[config.mk]
export PLATFORM = ihp-sg13g2
export DESIGN_NAME = transmitter_framed
export DESIGN_NICKNAME = d
export VERILOG_FILES = /design/src/rtl/transmitter_framed.sv
export SDC_FILE = /design/constraint.sdc
export NUM_CORES = 1
export LEC_CHECK = 0
export BUFFER_PORTS_ARGS = -buffer_cell sg13g2_buf_1
export CAP_MARGIN = 20
export CORE_ASPECT_RATIO = 1.1
export CORE_MARGIN = 24
export CORE_UTILIZATION = 32
export CTS_BUF_LIST = sg13g2_buf_4 sg13g2_buf_8
export CTS_CLUSTER_DIAMETER = 120
export DETAILED_ROUTE_END_ITERATION = 16
export PLACE_DENSITY_LB_ADDON = 0.05
export SLEW_MARGIN = 30
export SYNTH_ARGS = -nofsm -noshare
export SYNTH_HDL_FRONTEND = slang
export SYNTH_SLANG_ARGS = --single-unit
[constraint.sdc]
create_clock -name clk -period 1.06 [get_ports clk]
set_clock_uncertainty 0.05 [all_clocks]
set_input_delay 0.212 -clock clk [delete_from_list [all_inputs] [get_ports clk]]
set_output_delay 0.212 -clock clk [all_outputs]
set_load 0.02 [all_outputs]
[src/rtl/transmitter_framed.sv]
// transmitter_framed: FIFO-fed asynchronous serial transmitter.
// Reads one word per frame from a FIFO and sends it as: start bit, data bits LSB first,
// an optional parity bit and one or two stop bits. dout and re are registered.
// Optional line-break generator compiled in with the TRANSMITTER_BREAK_EN macro.
module transmitter_framed #(
  parameter int unsigned CLOCK_FREQUENCY = 32'd100_000_000,
  parameter int unsigned BAUD_RATE       = 32'd115200,
  parameter int unsigned WORD_WIDTH      = 32'd8,
  parameter int unsigned PARITY          = 32'd0,
  parameter int unsigned STOP_BITS       = 32'd1
) (
  input  logic                  clk,
  input  logic                  rst_n,
  input  logic [WORD_WIDTH-1:0] din,
  input  logic                  empty,
`ifdef TRANSMITTER_BREAK_EN
  input  logic                  brk,
`endif
  output logic                  re,
  output logic                  dout,
  output logic                  busy
);

  localparam int unsigned BIT_CYCLES = CLOCK_FREQUENCY / BAUD_RATE;
  localparam int unsigned CNT_W      = (BIT_CYCLES > 1) ? $clog2(BIT_CYCLES) : 1;
  localparam int unsigned MAX_BITS   = 13;
  localparam int unsigned IDX_W      = $clog2(MAX_BITS);
  localparam int unsigned FRAME_BITS = 1 + WORD_WIDTH + ((PARITY != 0) ? 1 : 0) + STOP_BITS;

  localparam logic [CNT_W-1:0] LAST_CYCLE = CNT_W'(BIT_CYCLES - 1);
  localparam logic [IDX_W-1:0] LAST_BIT   = IDX_W'(FRAME_BITS - 1);

`ifdef TRANSMITTER_BREAK_EN
  typedef enum logic [2:0] {
    STATE_WAIT,
    STATE_ASSERT_READ_ENABLE,
    STATE_READ_WORD,
    STATE_TRANSMIT_BITS,
    STATE_BREAK
  } state_t;
`else
  typedef enum logic [1:0] {
    STATE_WAIT,
    STATE_ASSERT_READ_ENABLE,
    STATE_READ_WORD,
    STATE_TRANSMIT_BITS
  } state_t;
`endif

  state_t                state_q, state_d;
  logic [CNT_W-1:0]      cnt_q, cnt_d;
  logic [IDX_W-1:0]      idx_q, idx_d;
  logic [MAX_BITS-1:0]   shift_q, shift_d;
  logic                  dout_q, dout_d;
  logic                  re_q, re_d;
  logic [MAX_BITS-1:0]   frame;

  // Assemble the full frame from the FIFO word; unused upper bits read as stop level.
  always_comb begin
    frame                 = '1;
    frame[0]              = 1'b0;
    frame[WORD_WIDTH:1]   = din;
    if (PARITY == 1) begin
      frame[WORD_WIDTH+1] = ^din;
    end else if (PARITY == 2) begin
      frame[WORD_WIDTH+1] = ~^din;
    end
  end

  // Next-state and registered-output logic.
  always_comb begin
    state_d = state_q;
    cnt_d   = cnt_q;
    idx_d   = idx_q;
    shift_d = shift_q;
    dout_d  = dout_q;
    re_d    = 1'b0;
    unique case (state_q)
      STATE_WAIT: begin
        dout_d = 1'b1;
        cnt_d  = '0;
        idx_d  = '0;
`ifdef TRANSMITTER_BREAK_EN
        if (brk) begin
          state_d = STATE_BREAK;
          dout_d  = 1'b0;
        end else
`endif
        if (!empty) begin
          state_d = STATE_ASSERT_READ_ENABLE;
          re_d    = 1'b1;
        end
      end
      STATE_ASSERT_READ_ENABLE: begin
        state_d = STATE_READ_WORD;
      end
      STATE_READ_WORD: begin
        // Start bit goes straight to the line; the rest waits in the shifter.
        dout_d  = frame[0];
        shift_d = {1'b1, frame[MAX_BITS-1:1]};
        cnt_d   = '0;
        idx_d   = '0;
        state_d = STATE_TRANSMIT_BITS;
      end
      STATE_TRANSMIT_BITS: begin
        if (cnt_q == LAST_CYCLE) begin
          cnt_d = '0;
          if (idx_q == LAST_BIT) begin
            state_d = STATE_WAIT;
            dout_d  = 1'b1;
          end else begin
            idx_d   = idx_q + 1'b1;
            dout_d  = shift_q[0];
            shift_d = {1'b1, shift_q[MAX_BITS-1:1]};
          end
        end else begin
          cnt_d = cnt_q + 1'b1;
        end
      end
`ifdef TRANSMITTER_BREAK_EN
      STATE_BREAK: begin
        // dout_q low marks the held phase; the first released edge only raises the line,
        // so the high time after release is a full bit period.
        if (brk) begin
          dout_d = 1'b0;
          cnt_d  = '0;
        end else if (!dout_q) begin
          dout_d = 1'b1;
        end else if (cnt_q == LAST_CYCLE) begin
          cnt_d   = '0;
          state_d = STATE_WAIT;
        end else begin
          cnt_d = cnt_q + 1'b1;
        end
      end
`endif
      default: begin
        state_d = STATE_WAIT;
        dout_d  = 1'b1;
      end
    endcase
  end

  // State and output registers with asynchronous reset to the idle line.
  always_ff @(posedge clk or negedge rst_n) begin
    if (!rst_n) begin
      state_q <= STATE_WAIT;
      cnt_q   <= '0;
      idx_q   <= '0;
      shift_q <= '0;
      dout_q  <= 1'b1;
      re_q    <= 1'b0;
    end else begin
      state_q <= state_d;
      cnt_q   <= cnt_d;
      idx_q   <= idx_d;
      shift_q <= shift_d;
      dout_q  <= dout_d;
      re_q    <= re_d;
    end
  end

  assign re   = re_q;
  assign dout = dout_q;
  assign busy = (state_q != STATE_WAIT);

endmodule

[ihp-sg13g2_excerpts/config.mk]
# From ihp-sg13g2/config.mk (excerpt)
# A value set with ?= is a default, which the design's own settings replace.
export DONT_USE_CELLS += \
sg13g2_lgcp_1 \
sg13g2_sighold \
sg13g2_slgcp_1 \
sg13g2_dfrbp_2
export IO_PLACER_V ?= Metal2
export IO_PLACER_H ?= Metal3
export MIN_ROUTING_LAYER    ?= Metal2
export MAX_ROUTING_LAYER    ?= Metal5
[ihp-sg13g2_excerpts/tech.lef]
# From ihp-sg13g2/lef/sg13g2_tech.lef (excerpt)
LAYER Metal2
  TYPE ROUTING ;
  DIRECTION VERTICAL ;
  PITCH 0.48 ;
  WIDTH 0.20 ;
END Metal2
LAYER Metal3
  TYPE ROUTING ;
  DIRECTION HORIZONTAL ;
  PITCH 0.42 ;
  WIDTH 0.20 ;
END Metal3
LAYER Metal4
  TYPE ROUTING ;
  DIRECTION VERTICAL ;
  PITCH 0.48 ;
  WIDTH 0.20 ;
END Metal4
LAYER Metal5
  TYPE ROUTING ;
  DIRECTION HORIZONTAL ;
  PITCH 0.42 ;
  WIDTH 0.20 ;
END Metal5
# From ihp-sg13g2/lef/sg13g2_stdcell.lef (excerpt)
SITE CoreSite
  CLASS CORE ;
  SIZE 0.48 BY 3.78 ;
END CoreSite
[ihp-sg13g2_excerpts/setRC.tcl]
# From ihp-sg13g2/setRC.tcl (excerpt)
# Resistance in kohm and capacitance in pF, per um of wire. Final timing uses extracted values instead.
set_layer_rc -layer Metal2 -resistance 2.53519E-03 -capacitance 1.69121E-04
set_layer_rc -layer Metal3 -resistance 1.54329E-03 -capacitance 1.82832E-04
set_layer_rc -layer Metal4 -resistance 6.31424E-04 -capacitance 1.66454E-04
set_layer_rc -layer Metal5 -resistance 6.84051E-04 -capacitance 8.57431E-05
set_wire_rc -signal -resistance 2.07259E-03 -capacitance 1.73072E-04
set_wire_rc -clock -resistance 2.48603E-03 -capacitance 1.44812E-04
[ihp-sg13g2_excerpts/cells.lib]
/* Parts of the Liberty data used for synthesis and timing (excerpt, values as in the source). It
   holds, for a selection of cell families, the type with the most instances after synthesis of the
   first run. It also covers part of the worst setup path after layout of the first run. Delay
   tables are given for some arcs of that path, cut to the rows and columns near its slews and
   loads. The other tables are samples, cut to their first index points. Other cells, attributes and
   tables are omitted. */
/* ihp-sg13g2/lib/sg13g2_stdcell_typ_1p20V_25C.lib */
library (sg13g2_stdcell_typ_1p20V_25C) {
  delay_model : table_lookup;
  capacitive_load_unit (1,pf);
  leakage_power_unit : "1pW";
  time_unit : "1ns";
  voltage_unit : "1V";
  input_threshold_pct_fall : 50;
  input_threshold_pct_rise : 50;
  nom_temperature : 25;
  nom_voltage : 1.2;
  output_threshold_pct_fall : 50;
  output_threshold_pct_rise : 50;
  slew_lower_threshold_pct_fall : 20;
  slew_lower_threshold_pct_rise : 20;
  slew_upper_threshold_pct_fall : 80;
  slew_upper_threshold_pct_rise : 80;
  operating_conditions (sg13g2_stdcell_typ_1p20V_25C) {
    process : 1;
    temperature : 25;
    voltage : 1.2;
  }
  power_lut_template (POWER_7x7ds1) {
    variable_1 : input_transition_time;
    variable_2 : total_output_net_capacitance;
  }
  lu_table_template (TIMING_DELAY_7x7ds1) {
    variable_1 : input_net_transition;
    variable_2 : total_output_net_capacitance;
  }
  power_lut_template (passive_POWER_7x1ds1) {
    variable_1 : input_transition_time;
  }
  cell (sg13g2_a21oi_1) {
    area : 9.072;
    cell_leakage_power : 114.477;
    pin (Y) {
      direction : "output";
      function : "!((A1*A2)+B1)";
      max_capacitance : 0.3;
    }
    pin (A1) {
      direction : "input";
      capacitance : 0.00301392;
    }
    pin (A2) {
      direction : "input";
      capacitance : 0.00304949;
    }
    pin (B1) {
      direction : "input";
      capacitance : 0.00287829;
    }
  }
  cell (sg13g2_a21oi_2) {
    area : 14.5152;
    pin (Y) {
      direction : "output";
      function : "!((A1*A2)+B1)";
      max_capacitance : 0.6;
      timing () {
        related_pin : "A1";
        timing_sense : negative_unate;
        timing_type : combinational;
        cell_fall (TIMING_DELAY_7x7ds1) {
          index_1 ("0.0186, 0.0966");
          index_2 ("0.001, 0.0468");
          values ( \
            "0.0360945, 0.133629", \
            "0.0637239, 0.17566" \
          );
        }
      }
    }
    pin (A1) {
      direction : "input";
      capacitance : 0.00581304;
    }
    pin (A2) {
      direction : "input";
      capacitance : 0.00608028;
    }
    pin (B1) {
      direction : "input";
      capacitance : 0.00564011;
    }
  }
  cell (sg13g2_buf_4) {
    area : 14.5152;
    pin (X) {
      direction : "output";
      function : "A";
      max_capacitance : 1.2;
      timing () {
        related_pin : "A";
        timing_sense : positive_unate;
        timing_type : combinational;
        cell_fall (TIMING_DELAY_7x7ds1) {
          index_1 ("0.0966, 0.174");
          index_2 ("0.001, 0.0936, 0.156");
          values ( \
            "0.0998451, 0.165055, 0.200625", \
            "0.124525, 0.191821, 0.227359" \
          );
        }
      }
    }
    pin (A) {
      direction : "input";
      capacitance : 0.00370215;
    }
  }
  cell (sg13g2_buf_8) {
    area : 23.5872;
    pin (X) {
      direction : "output";
      function : "A";
      max_capacitance : 2.4;
      timing () {
        related_pin : "A";
        timing_sense : positive_unate;
        timing_type : combinational;
        cell_rise (TIMING_DELAY_7x7ds1) {
          index_1 ("0.0966, 0.174");
          index_2 ("0.001, 0.1872, 0.312");
          values ( \
            "0.0936785, 0.167695, 0.211413", \
            "0.118276, 0.194256, 0.23788" \
          );
        }
      }
    }
    pin (A) {
      direction : "input";
      capacitance : 0.00856578;
    }
  }
  cell (sg13g2_dfrbpq_1) {
    area : 48.9888;
    cell_leakage_power : 510.516;
    pin (Q) {
      direction : "output";
      function : "IQ";
      max_capacitance : 0.3;
    }
    pin (CLK) {
      direction : "input";
      capacitance : 0.00276968;
      internal_power () {
        rise_power (passive_POWER_7x1ds1) {
          index_1 ("0.0186, 0.0966, 0.174");
          values ( \
            "0.0110468, 0.0106605, 0.0106869" \
          );
        }
      }
    }
    pin (D) {
      direction : "input";
      capacitance : 0.00141962;
    }
    pin (RESET_B) {
      direction : "input";
      capacitance : 0.00508666;
    }
    ff (IQ,IQN) {
      clear : "RESET_B'";
      clocked_on : "CLK";
      next_state : "D";
    }
  }
  cell (sg13g2_dfrbpq_2) {
    area : 50.8032;
    pin (Q) {
      direction : "output";
      function : "IQ";
      max_capacitance : 0.6;
      timing () {
        related_pin : "CLK";
        timing_sense : non_unate;
        timing_type : rising_edge;
        cell_fall (TIMING_DELAY_7x7ds1) {
          index_1 ("0.0186, 0.0966");
          index_2 ("0.001, 0.0468, 0.078");
          values ( \
            "0.166796, 0.229169, 0.264228", \
            "0.204373, 0.266674, 0.301771" \
          );
        }
      }
    }
    pin (CLK) {
      direction : "input";
      capacitance : 0.00277906;
    }
    pin (D) {
      direction : "input";
      capacitance : 0.00142328;
    }
    pin (RESET_B) {
      direction : "input";
      capacitance : 0.00513072;
    }
    ff (IQ,IQN) {
      clear : "RESET_B'";
      clocked_on : "CLK";
      next_state : "D";
    }
  }
  cell (sg13g2_nand2b_1) {
    area : 9.072;
    cell_leakage_power : 128.618;
    pin (Y) {
      direction : "output";
      function : "!(!A_N*B)";
      max_capacitance : 0.3;
    }
    pin (A_N) {
      direction : "input";
      capacitance : 0.00224218;
    }
    pin (B) {
      direction : "input";
      capacitance : 0.00302537;
    }
  }
  cell (sg13g2_nand3b_1) {
    area : 12.7008;
    pin (Y) {
      direction : "output";
      function : "!(!A_N*B*C)";
      max_capacitance : 0.3;
      timing () {
        related_pin : "A_N";
        timing_sense : positive_unate;
        timing_type : combinational;
        cell_fall (TIMING_DELAY_7x7ds1) {
          index_1 ("0.0186, 0.0966");
          index_2 ("0.001, 0.0234, 0.039");
          values ( \
            "0.0761481, 0.214057, 0.307378", \
            "0.107709, 0.245637, 0.339225" \
          );
        }
      }
    }
    pin (A_N) {
      direction : "input";
      capacitance : 0.00222256;
    }
    pin (B) {
      direction : "input";
      capacitance : 0.00297309;
    }
    pin (C) {
      direction : "input";
      capacitance : 0.00298984;
    }
  }
  cell (sg13g2_nor2_1) {
    area : 7.2576;
    cell_leakage_power : 82.9235;
    pin (Y) {
      direction : "output";
      function : "!(A+B)";
      max_capacitance : 0.3;
      internal_power () {
        related_pin : "B";
        rise_power (POWER_7x7ds1) {
          index_1 ("0.0186, 0.0966");
          index_2 ("0.001, 0.0234, 0.039");
          values ( \
            "0.00214703, 0.00254861, 0.00255102", \
            "0.00206685, 0.00230515, 0.00233929" \
          );
        }
      }
    }
    pin (A) {
      direction : "input";
      capacitance : 0.00304068;
    }
    pin (B) {
      direction : "input";
      capacitance : 0.00291906;
    }
  }
  cell (sg13g2_nor3_2) {
    area : 16.3296;
    pin (Y) {
      direction : "output";
      function : "!(A+B+C)";
      max_capacitance : 0.6;
      timing () {
        related_pin : "C";
        timing_sense : negative_unate;
        timing_type : combinational;
        cell_rise (TIMING_DELAY_7x7ds1) {
          index_1 ("0.0186, 0.0966");
          index_2 ("0.001, 0.0468");
          values ( \
            "0.0462979, 0.253526", \
            "0.0695274, 0.282839" \
          );
        }
      }
    }
    pin (A) {
      direction : "input";
      capacitance : 0.00575969;
    }
    pin (B) {
      direction : "input";
      capacitance : 0.0057518;
    }
    pin (C) {
      direction : "input";
      capacitance : 0.00557185;
    }
  }
  cell (sg13g2_or2_1) {
    area : 9.072;
    cell_leakage_power : 114.895;
    pin (X) {
      direction : "output";
      function : "(A+B)";
      max_capacitance : 0.3;
    }
    pin (A) {
      direction : "input";
      capacitance : 0.00246875;
    }
    pin (B) {
      direction : "input";
      capacitance : 0.00229712;
    }
  }
}
Yosys cells after proc, flatten, opt, wreduce, memory -nomap -nowiden
Cells that the tools add are included.
{"block": "totals", "reg_bits": 31, "output_inout_bits": 3, "input_bits": 11}
{"block": "op_classes", "muxes": 17, "addsub": 2, "eq_ne": 9, "n_reduce_logical": 10}
{"operator": "$mux W13", "n": 2}
{"operator": "$pmux W13 S2", "n": 1}
{"operator": "$pmux W10 S2", "n": 1}
{"operator": "$add A10 B1 Y10 const B", "n": 1}
{"operator": "$eq A10 B10 Y1 const B", "n": 1}
{"operator": "$mux W10", "n": 1}
{"operator": "$reduce_and A3 Y1", "n": 3}
{"operator": "$mux W4", "n": 2}
{"operator": "$ne A2 B2 Y1 const B", "n": 4}
{"operator": "$pmux W2 S4", "n": 1}
{"operator": "$pmux W4 S2", "n": 1}
{"operator": "$mux W2", "n": 3}
{"operator": "$reduce_bool A2 Y1", "n": 3}
{"operator": "$add A4 B1 Y4 const B", "n": 1}
{"operator": "$eq A2 B2 Y1 const B", "n": 2}
{"operator": "$eq A4 B4 Y1 const B", "n": 1}
{"operator": "$mux W1", "n": 4}
{"operator": "$pmux W1 S3", "n": 1}
{"operator": "$reduce_bool A3 Y1", "n": 1}
{"operator": "$eq A2 B1 Y1 const B", "n": 1}
{"operator": "$logic_not A2 Y1", "n": 1}
{"operator": "$reduce_and A2 Y1", "n": 1}
{"operator": "$reduce_or A2 Y1", "n": 1}

Logic depth before layout (Yosys ltp)
Gate-level depths: netlist of the first run.
{"block": "depth", "ltp_word": 4, "ltp_mapped": 6, "ltp_nobuf": 4}

Worst setup path after synthesis of the first run
No wires, ideal clock.
{"block": "synth_timing", "path_type": "reg2reg", "startpoint": "reg cnt_q[0]", "endpoint": "reg shift_q[0]", "period_less_slack_ps": 1101, "setup_slack_ps": -41, "path_buffers": 1, "t_arrival_ps": 925, "t_required_ps": 884, "path_stages_with_launch": 6, "setup_ps": 126, "path_cell_list": "dfrbpq_1 > nand3b_1 > or4_1 > buf_4 > nor4_1 > nor4_1"}
{"block": "synth_between", "elab_chain_len": 3}
{"element": "from (decl)", "line_no": "51", "rtl": "logic [CNT_W-1:0] cnt_q, cnt_d;"}
{"element": "from (signal assigned)", "line_no": "155", "rtl": "cnt_q <= cnt_d;"}
{"element": "$eq A10 B10 Y1", "line_no": "106", "rtl": "if (cnt_q == LAST_CYCLE) begin"}
{"element": "$ne A2 B2 Y1 (no line)"}
{"element": "$reduce_and A3 Y1 (no line)"}
{"element": "to (signal assigned)", "line_no": "157", "rtl": "shift_q <= shift_d;"}
{"element": "to (decl)", "line_no": "53", "rtl": "logic [MAX_BITS-1:0] shift_q, shift_d;"}
No other way between the ends.
A chain may end at the register's enable or synchronous reset.

Worst setup path in the final report of the first run
{"block": "layout_timing", "startpoint": "reg cnt_q[2]", "endpoint": "reg shift_q[0]"}
The elaborated chain is that of the path after synthesis.

Cells and area after synthesis of the first run, for the excerpt's cell types
{"cell_type": "nor2_1", "n": 33, "total_area_um2": 239.5}
{"cell_type": "dfrbpq_1", "n": 31, "total_area_um2": 1518.7}
{"cell_type": "a21oi_1", "n": 23, "total_area_um2": 208.7}
{"cell_type": "nand2b_1", "n": 17, "total_area_um2": 154.2}
{"cell_type": "or2_1", "n": 9, "total_area_um2": 81.6}
{"cell_type": "buf_8", "n": 2, "total_area_um2": 47.2}
{"cell_type": "nand3b_1", "n": 2, "total_area_um2": 25.4}
{"cell_type": "nor3_2", "n": 1, "total_area_um2": 16.3}
{"cell_type": "a21oi_2", "n": 1, "total_area_um2": 14.5}
{"cell_type": "buf_4", "n": 1, "total_area_um2": 14.5}
{"cell_type": "types not in the excerpt (20)", "n": 92, "total_area_um2": 939.8}
{"cell_type": "all cells", "n": 212, "total_area_um2": 3260.4}

Cell delays on the worst setup path of the routed design of the first run
Loads are pin plus wire capacitance. Wire resistance can move a delay away from a plain table lookup.
{"block": "layout_path_start", "path_type": "reg2reg", "launch_clock_arrival_ns": 0.2254}
{"cell_type": "dfrbpq_2", "pins": "CLK->Q", "edge_in_out": "rise->fall", "input_wire_delay_ns": 0.0000, "input_slew_ns": 0.0376, "load_cap_pF": 0.0062, "cell_delay_ns": 0.1830, "out_arrival_ns": 0.4084}
{"cell_type": "nand3b_1", "pins": "A_N->Y", "edge_in_out": "fall->fall", "input_wire_delay_ns": 0.0000, "input_slew_ns": 0.0242, "load_cap_pF": 0.0134, "cell_delay_ns": 0.1544, "out_arrival_ns": 0.5628}
{"cell_type": "buf_4", "pins": "A->X", "edge_in_out": "fall->fall", "input_wire_delay_ns": 0.0002, "input_slew_ns": 0.1320, "load_cap_pF": 0.0174, "cell_delay_ns": 0.1228, "out_arrival_ns": 0.6858}
{"cell_type": "nor3_2", "pins": "C->Y", "edge_in_out": "fall->rise", "input_wire_delay_ns": 0.0002, "input_slew_ns": 0.0317, "load_cap_pF": 0.0226, "cell_delay_ns": 0.1480, "out_arrival_ns": 0.8340}
{"cell_type": "buf_8", "pins": "A->X", "edge_in_out": "rise->rise", "input_wire_delay_ns": 0.0004, "input_slew_ns": 0.1723, "load_cap_pF": 0.0639, "cell_delay_ns": 0.1429, "out_arrival_ns": 0.9773}
{"cell_type": "a21oi_2", "pins": "A1->Y", "edge_in_out": "rise->fall", "input_wire_delay_ns": 0.0006, "input_slew_ns": 0.0489, "load_cap_pF": 0.0071, "cell_delay_ns": 0.0605, "out_arrival_ns": 1.0385}
{"cell_type": "nor4_2", "pins": "A->Y", "edge_in_out": "fall->rise", "input_wire_delay_ns": 0.0001, "input_slew_ns": 0.0446, "load_cap_pF": 0.0025, "cell_delay_ns": 0.1287, "out_arrival_ns": 1.1672}
{"block": "layout_path_end", "t_arrival_ns": 1.1673, "t_required_ns": 1.1052, "setup_slack_ns": -0.0620}

==> metrics.txt, run 1 <==
status=finished, violations left; violated checks=negative setup slack; cell taking the most area after synthesis=dfrbpq_1; fin crit share=1.06; critical path fanouts, max=8; slowest library cell on the worst path=dfrbpq_2; syn nets=roughly 220; VDD IR max=approximately 7400 uV; CP peak stage delay=180 ps; Congestion Overflow GR=0; Yosys warning total=1; setup TNS=-412 ps; GRT Total Usage=0.0476; Port Buffers=13; HP Class=input port to flop; Post-layout nets=298; Initial DRC Count=127; Yosys cell types=30; sequential area share after synthesis=0.466; vias in the first global route=about 1.9k; First-pass DRT Iterations=4; Die Ht=154 um; Area growth, synth to finish=35.9%; Die X-Extent=between 100 and 150 um; CTS root buffer=buf_4; Fin. Hold Viols=0; Initial Util=0.333; critical-path cell list=nand3b_1, buf_4, nor3_2, buf_8, a21oi_2, nor4_2; Clock Latency Late Sink=between 200 and 250 ps; Synth area leaders=dfrbpq_1 47%, nor2_1 7.3%, nor4_1 7.3%; Layout Cells excl Fill=slightly below 300; kind of critical path=flop to flop; PD cells=719 nW/um^2; DR vias=between 1.5k and 2k; CTS tree=done; Syn Inst Count=~210; Residual DRC=0; commonest non-fill, non-tap cell in the layout=buf_1; Detail Route Antenna Nets=0; placer congestion estimate=0.460; clock slew at reported path FFs=approximately 40 ps; Die Area=22200 sq um; LEAKAGE=~360 nW; FF+latch count, synth=31; CP arrival=~1200 ps; n_taps=0; Max clock buf depth=2; clk sinks=31; final setup margin=-62.0 ps; # diodes=0; global-route wire length before repair=11800 um; CP startpoint kind=flop; post-DR wirelength/cell=about 25 um; fill cell count=about 610; Worst Path Required=1110 ps; Placed Cells=267; Mean Syn Cell Area=about 15 sq um; initial antenna violation count=0; final worst path period need=roughly 1100 ps; Core ar.=9800 sq um; most frequent cells in the layout=44 x buf_1, 33 x nor2_1, 24 x dfrbpq_1, 22 x nor4_2; Worst-Margin Slew=around 230 ps; max-fanout violation count=0; Slew Viols, Final=0; final wirelength=approximately 7400 um; number of buffers created by CTS=9; fraction of layout cells with a size suffix above 1=0.329; Yosys top cell area share=0.466; relative slew slack=0.910; pin count of the biggest net entering global routing=9; critical path capture point type=flop; final setup fails=13; Max-Cap Viols=0; pre-CTS setup slack=-36.3 ps; cts hold-fix bufs=0; HPWL Detailed=roughly 5300 um; vias per cell=6.14; H-tree depth=3; worst hold margin=roughly 71 ps; mapped cell area=around 3300 sq um; # IOs=14; unrepaired setup endpoints after global routing=true; maximum operating frequency=just under 0.9 GHz; row cnt=27
-- worst max-delay path: cells and delay by family, from the launching register on --
kind | cells | cell delay (ps)
AO/OA/AOI/OAI | 1 | 60
buffers and inverters | 2 | 260
flip-flops | 1 | 180
AND/OR/NAND/NOR | 3 | 430
-- power by group --
part           internal (mW)  switching [mW]  total, mW
combinational          0.290           0.322      0.612
sequential              1.84          0.0751       1.92
clock                  0.330           0.325      0.655
-- timing repair --
item,in CTS,in global routing
cloned,0,0
gates resized for setup,28,25
pin swaps,14,15
setup buffers,4,5
endpoints found under the setup margin,21,28
-- final timing paths --
kind / from / to / slack (ps) / cells past startpoint
max: cnt_q[2]$_DFFE_PN0P_ / shift_q[0]$_DFFE_PN0P_ / -60 / 6
min: empty / re$_DFF_PN0_ / 70 / 2
max reg2reg: cnt_q[2]$_DFFE_PN0P_ / shift_q[0]$_DFFE_PN0P_ / -60 / 6
min reg2reg: shift_q[12]$_DFFE_PN0P_ / shift_q[12]$_DFFE_PN0P_ / 250 / 2
max in group asynchronous: rst_n / cnt_q[7]$_DFFE_PN0P_ / 450 / 3
min in group asynchronous: rst_n / re$_DFF_PN0_ / 290 / 1
-- through the flow --
step / instance area [sq um] / utilization / power (mW)
2_1_floorplan: 3390 / - / 2.27
3_3_place_gp: 3870 / 0.395 / 2.46
3_5_place_dp: 3870 / 0.395 / 2.48
4_1_cts: 4230 / 0.432 / 3.17
5_1_grt: 4430 / 0.452 / 3.35
6_report: 4430 / 0.452 / 3.19
-- routing by layer --
layer | global-route usage | wire [um] | part of all wire | vias to the layer above
Metal1 | - | - | - | 940
Metal2 | 0.126 | 4210 | 0.57 | 827
Metal3 | 0.0707 | 3050 | 0.41 | 27
Metal4 | 0 | 123 | 0.017 | 0
Metal5 | 0 | 0 | 0 | -
-- registers in the layout, summed over array words and instances, names as in the netlist --
signal and flops:
cnt_q 10, dout 1, re 1, state_q 2
shift_q 13, idx_q 4
-- cell families after synthesis --
group / Yosys count / synth area share
flip-flops: 31 / 0.466
AO/OA/AOI/OAI: 34 / 0.0990
multiplexers: 2 / 0.0111
buffers and inverters: 17 / 0.0467
XOR/XNOR: 6 / 0.0267
AND/OR/NAND/NOR: 122 / 0.351
-- Yosys cell counts, drive strengths merged --
master and instances:
and3 1, a22oi 2, mux2 2, nand3 3
nor2 33, nand3b 2, a221oi 1, o21ai 7
nor4 23, buf 11, nand2 9, nor2b 3
inv 6, nand2b 17, and2 1, or4 2
xnor2 2, dfrbpq 31, or2 9, xor2 4
a21oi 24, nand4 5, or3 4, nor3 9
and4 1
-- cell type report --
| class | instances | area, sq um | share of cell area |
|---|---|---|---|
| Multi-Input combinational cell | 164 | 1930 | 0.436 |
| Inverter | 6 | 39.9 | 0.00901 |
| Clock inverter | 7 | 38.1 | 0.00860 |
| Sequential cell | 31 | 1530 | 0.345 |
| Timing Repair Buffer | 75 | 760 | 0.172 |
| Clock buffer | 9 | 131 | 0.0295 |
Power figures use the tool's default switching activity.
==> run 2: changes to the inputs <==
--- a/config.mk
+++ b/config.mk
@@ -5,6 +5,7 @@
 export SDC_FILE = /design/constraint.sdc
 export NUM_CORES = 1
 export LEC_CHECK = 0
+export ABC_AREA = 1
 export BUFFER_PORTS_ARGS = -buffer_cell sg13g2_buf_1
 export CAP_MARGIN = 20
 export CORE_ASPECT_RATIO = 1.1
==> run 2 against run 1 <==
The flow still finishes with violations (negative setup slack). Die area down 7.7%. Largest cell class is now sequential cells. Count of clock-buffer cells in the layout is the same. Synthesized cell count down 10%. Design area fell by 20%. Non-clock buffer count shrank 15. Worst setup slack better by 32 ps. Area after synthesis fell by 11%. Highest routed layer unchanged. Wire length shrank 25%.
==> metrics.txt, run 2 <==
status=finished, violations left; violated checks=negative setup slack; Total Power=2.17 mW; Compound-Gate Fraction of Synth Area=0.121; Port Buffers=13; kind of critical path=flop to flop; maximum operating frequency=around 0.92 GHz; PD cells=612 nW/um^2; # IOs=14; post-synthesis simple-gate area fraction=0.275; Cell Int Power=between 1.5 and 2 mW; clock power share=0.275; initial antenna violation count=0; VDD IR max=between 8000 and 9000 uV; row cnt=25; Synth area leaders=dfrbpq_1 52%, nand2_1 9.5%, o21ai_1 9.4%; clk sinks=31; syn nets=201; reg-to-reg startpoint=cnt_q[1]$_DFFE_PN0P_; Max clock buf depth=2; DR vias=between 1k and 1.5k; Worst Path Required=1120 ps; worst reg2reg path depth=8; GRT Metal2 Usage=0.0971; cell taking the most area after synthesis=dfrbpq_1; fin crit share=1.03; final instance area=~3500 sq um; clock slew at reported path FFs=~40 ps; Top reg by flops=shift_q; unrepaired setup endpoints after global routing=true; Flop pwr share=0.704; fill cell count=between 500 and 600; Yosys cell types=22; setup TNS=-76.5 ps; Syn Inst Count=190; FF+latch count, synth=31; CP startpoint kind=flop; cts hold-fix bufs=0; Core ar.=approximately 8500 sq um; grt peak-use layer=Metal2; Residual DRC=0; Synth top cells by count=38 x nand2_1, 31 x dfrbpq_1, 30 x o21ai_1; Clock Latency Late Sink=between 200 and 250 ps; GRT Total Usage=0.0381; sequential area share after synthesis=0.524; Max-Cap Viols=0; critical path fanouts, max=4; number of buffers created by CTS=9; Switch Pwr=about 0.31 mW; Placement Cell Area=3210 sq um; Yosys top cell area share=0.524; Top FF cell, synth=dfrbpq_1; main combinational cell family by area after synthesis=simple AND/OR/NAND/NOR gates; commonest non-fill, non-tap cell in the layout=buf_1; Die Ht=around 150 um; final setup margin=-29.9 ps; Congestion Overflow GR=0; pre-CTS setup slack=-12.9 ps; Comb pwr share=0.022; max FFs per register=13; post-DR wirelength/cell=21.7 um; Detail Route Antenna Nets=0; max-fanout violation count=0; # diodes=0; CTS root buffer=buf_4; placer congestion estimate=~0.48; Switching Fraction=0.145; Initial Util=0.340; HP Class=input port to flop; H-tree depth=3; CTS tree=done; pin count of the biggest net entering global routing=9; Worst-Margin Slew=roughly 210 ps; Hold Startpoint=empty; most frequent cells in the layout=41 x buf_1, 37 x nand2_1, 30 x o21ai_1, 27 x dfrbpq_1, 19 x inv_1; XOR/XNOR share of the synthesized area=0.00501; mapped cell area=2900 sq um; First-pass DRT Iterations=4; final setup fails=4; vias in the first global route=1447; global-route wire length before repair=8560 um; biggest regs=shift_q (13), cnt_q (10), idx_q (4); vias per cell=about 5.6; Die Area=roughly 20000 sq um; LEAKAGE=~330 nW; CP arrival=about 1200 ps; Initial DRC Count=90; grt Metal4 use=0.00113; Yosys warning total=1; critical path capture point type=flop; final wirelength=5530 um; reg-to-reg slack, setup=-30 ps; hold path depth=2; fraction of layout cells with a size suffix above 1=0.227; Fin. Hold Viols=0; worst hold margin=approximately 71 ps; GRT Metal3 Usage=0.0590; n_taps=0; Die X-Extent=around 140 um; final worst path period need=1090 ps; Slew Viols, Final=0; Mean Syn Cell Area=roughly 15 sq um; mux contribution to synthesized area=0; Post-layout nets=between 200 and 300; top-count cell post-synth=nand2_1; Hold Crit Endpoint=re$_DFF_PN0_; RR Endpoint=cnt_q[9]$_DFFE_PN0P_; relative slew slack=0.918; Area growth, synth to finish=22.5%; HPWL Detailed=3970 um
==> run 2: cell types whose count changed after synthesis, sizes merged, moves of 5 or more <==
cell	before	now
nand3	3	9
nor4	23	2
a21oi	24	8
inv	6	22
nor2	33	19
nand4	5	0
nand2	9	41
nand2b	17	10
buf	11	5
o21ai	7	30
or2	9	0
==> run 2: stage by stage <==
| step | std cells | utilization |
|---|---|---|
| final | 255 | 0.416 |
| after global routing | 255 | 0.416 |
| after CTS | 250 | 0.399 |
| after detailed placement | 236 | 0.377 |
| after global placement | 236 | 0.377 |
| after floorplan | 190 | - |
==> run 2: how the worst max path moves through the flow <==
| stage | endpoint | start | slack, ps | depth (start not counted) |
|---|---|---|---|---|
| finish | cnt_q[9]$_DFFE_PN0P_ | cnt_q[1]$_DFFE_PN0P_ | -30 | 8 |
| global route | cnt_q[9]$_DFFE_PN0P_ | cnt_q[1]$_DFFE_PN0P_ | -90 | 8 |
| CTS | shift_q[8]$_DFFE_PN0P_ | cnt_q[8]$_DFFE_PN0P_ | -20 | 7 |
| detailed placement | shift_q[1]$_DFFE_PN0P_ | cnt_q[8]$_DFFE_PN0P_ | -10 | 7 |
| global placement | shift_q[8]$_DFFE_PN0P_ | cnt_q[8]$_DFFE_PN0P_ | 6 | 7 |
| floorplan | shift_q[0]$_DFFE_PN0P_ | cnt_q[0]$_DFFE_PN0P_ | 60 | 7 |
==> run 2: worst max-delay path, stage by stage, from the launching register on <==
cell and delay (ps):
dfrbpq_1 190, nand2_2 90, nor3_2 150, nand3_1 160, nor2b_2 130, nand2_1 70, nand2_1 40, nand3_1 60
nand2_1 30
==> run 2: power groups by stage <==
stage / clock, mW / combinational, mW / sequential (mW)
after floorplan: 0 / 0.0166 / 1.54
after global placement: 0 / 0.0474 / 1.54
after detailed placement: 0 / 0.0485 / 1.54
after CTS: 0.625 / 0.0490 / 1.52
after global routing: 0.682 / 0.0539 / 1.53
final: 0.597 / 0.0475 / 1.53
==> run 2: repair_timing <==
item                       in CTS  in global routing
setup buffers                   4                  6
setup endpoints to repair      14                 26
resized for setup               4                 25
pin swaps                       2                 12
gates cloned                    0                  0
==> run 2: area by class of cell <==
| cell class | count | area [sq um] | share of cell area |
|---|---|---|---|
| Clock inverter | 1 | 5.44 | 0.00153 |
| Clock buffer | 9 | 131 | 0.0368 |
| Inverter | 22 | 127 | 0.0358 |
| Sequential cell | 31 | 1530 | 0.430 |
| Timing Repair Buffer | 60 | 535 | 0.151 |
| Multi-Input combinational cell | 132 | 1220 | 0.345 |
==> run 2: kinds of logic (layout without fill, tap and decap cells) <==
kind of cell,after synthesis,count (layout)
DFF,31,31
and+or+nand+nor,93,93
buffers and inverters,27,92
AOI/OAI and AO/OA,38,38
xor gates and xnor gates,1,1
==> run 2: metal layers <==
| layer | part of all wire | routed length (um) | vias up |
|---|---|---|---|
| Metal4 | 0.028 | 157 | 0 |
| Metal2 | 0.54 | 3000 | 618 |
| Metal3 | 0.43 | 2370 | 32 |
| Metal5 | 0 | 0 | - |
| Metal1 | - | - | 769 |
==> run 3: changes to the inputs <==
--- a/config.mk
+++ b/config.mk
@@ -15,7 +15,7 @@
 export CTS_CLUSTER_DIAMETER = 120
 export DETAILED_ROUTE_END_ITERATION = 16
 export PLACE_DENSITY_LB_ADDON = 0.05
-export SLEW_MARGIN = 30
+export SLEW_MARGIN = 40
 export SYNTH_ARGS = -nofsm -noshare
 export SYNTH_HDL_FRONTEND = slang
 export SYNTH_SLANG_ARGS = --single-unit
==> constraint.sdc (replaced) <==
create_clock -name clk -period 1.06 [get_ports clk]
set_clock_uncertainty 0.05 [all_clocks]
set_input_delay 0.212 -clock clk [delete_from_list [all_inputs] [get_ports clk]]
set_output_delay 0.212 -clock clk [all_outputs]
set_load 0.1 [all_outputs]
==> run 3 against run 2 <==
The flow still finishes with violations (negative setup slack). Sequential power about the same. Critical endpoint is now idx_q[3]$_DFFE_PN0P_. Combinational power grew 11%. Critical path depth stayed put. Fmax down 0.61%. Non-clock buffer count grew 4. Final cell count rose by 1.6%.
==> metrics.txt, run 3 (synthesis gave the netlist of run 2 again) <==
status=finished, violations left; violated checks=negative setup slack; Worst Path Required=around 1100 ps; biggest regs=shift_q (13), cnt_q (10), idx_q (4); Worst-Margin Slew=230 ps; n_taps=0; CTS root buffer=buf_4; HPWL Detailed=about 4200 um; most frequent cells in the layout=44 x buf_1, 30 x o21ai_1, 25 x nand2_1, 24 x dfrbpq_1, 18 x inv_1; H-tree depth=3; HP Class=input port to flop; PD cells=596 nW/um^2; Die Area=~20000 sq um; Clock Latency Late Sink=around 230 ps; row cnt=25; placer congestion estimate=slightly below 0.5; critical path fanouts, max=4; final worst path period need=~1100 ps; Residual DRC=0; Total Power=roughly 2.2 mW; final instance area=approximately 3700 sq um; pin count of the biggest net entering global routing=9; post-DR wirelength/cell=~22 um; Congestion Overflow GR=0; Die X-Extent=between 100 and 150 um; setup TNS=-120 ps; Post-layout nets=271; Fin. Hold Viols=0; vias per cell=~5.5; kind of critical path=flop to flop; commonest non-fill, non-tap cell in the layout=buf_1; clock slew at reported path FFs=40 ps; final wirelength=~5700 um; Area growth, synth to finish=26.7%; Buf/Inv on CP=4; Initial Util=0.340; final setup fails=4; fin crit share=1.03; unrepaired setup endpoints after global routing=true; worst hold margin=roughly 76 ps; CP peak stage delay=200 ps; # diodes=0; Port Buffers=13; GRT Total Usage=0.0409; max FFs per register=13; VDD IR max=8920 uV; final setup margin=-36.6 ps; DR vias=about 1.4k; Core ar.=8530 sq um; number of buffers created by CTS=9; Slew Viols, Final=0; reg-to-reg slack, setup=-40 ps; # IOs=14; slowest library cell on the worst path=dfrbpq_2; Top Family by Delay on Critical Path=buffers and inverters; global-route wire length before repair=9150 um; maximum operating frequency=roughly 0.91 GHz; initial antenna violation count=0; clk sinks=31; Die Ht=148 um; Max-Cap Viols=0; CTS tree=done; max-fanout violation count=0; vias in the first global route=around 1.5k; Placement Cell Area=around 3300 sq um; Detail Route Antenna Nets=0; First-pass DRT Iterations=4; LEAKAGE=approximately 320 nW; Max clock buf depth=2; critical path capture point type=flop; CP arrival=roughly 1200 ps; CP startpoint kind=flop; pre-CTS setup slack=-12.1 ps; relative slew slack=0.908; fraction of layout cells with a size suffix above 1=0.282; Initial DRC Count=between 70 and 80; critical-path cell list=inv_2, nor4_2, buf_2, inv_2, o21ai_1, buf_2, nand2_2, nand2_2; Top reg by flops=shift_q
[run 3: cell count changes in the layout (fill, tap and decap cells not counted), moves of 2 or more]
cell	change
buf_1	+3
buf_2	-3
buf_8	+3
dfrbpq_1	-3
dfrbpq_2	+3
nand2_1	-12
nand2_2	+12
nor2_1	+2
nor2_2	-2
[run 3: layout make-up]
class	count	area, sq um
fillers	556	4860
flip-flops and latches	31	1530
multi-input cells	132	1260
repair buffers	64	615
clock buffers	9	131
inverters	22	129
clock inverters	1	5.44
[run 3: path summary, 6_finish.rpt]
| kind | startpoint | to | cells past startpoint |
|---|---|---|---|
| setup reg to reg | idx_q[3]$_DFFE_PN0P_ | idx_q[3]$_DFFE_PN0P_ | 8 |
| hold reg to reg | shift_q[12]$_DFFE_PN0P_ | shift_q[12]$_DFFE_PN0P_ | 1 |
| max in group asynchronous | rst_n | dout$_DFFE_PN1P_ | 2 |
| hold / removal | empty | re$_DFF_PN0_ | 2 |
| setup / recovery | idx_q[3]$_DFFE_PN0P_ | idx_q[3]$_DFFE_PN0P_ | 8 |
| min in group asynchronous | rst_n | shift_q[3]$_DFFE_PN0P_ | 1 |
[run 3: report_power, final]
part	switching, mW	internal (mW)
Sequential	0.00518	1.53
Combinational	0.0263	0.0266
Clock	0.288	0.313
Total	0.320	1.87
[run 3: what timing repair did]
| action | in CTS | in global routing |
|---|---|---|
| setup buffers | 4 | 8 |
| pin swaps | 5 | 21 |
| setup endpoints to repair | 12 | 28 |
| hold buffers | 0 | 0 |
| resized for setup | 3 | 37 |
[run 3: metrics by stage]
stage	util	instances
after floorplan	-	190
after global placement	0.384	238
after detailed placement	0.384	238
after CTS	0.406	252
after global routing	0.430	259
final	0.430	259
[run 3: worst register-to-register path, delay by kind of cell, from the launching register on]
kind / cells / stage delay [ps]
and+or+nand+nor: 3 / 290
AOI/OAI and AO/OA: 1 / 90
DFF: 1 / 200
buffers and inverters: 4 / 350
[run 3: per-layer routing]
layer / GRT usage / up-vias / wire length [um]
Metal1: - / 787 / -
Metal2: 0.106 / 614 / 3160
Metal3: 0.0631 / 18 / 2400
Metal4: 0 / 0 / 136
Metal5: 0 / - / 0
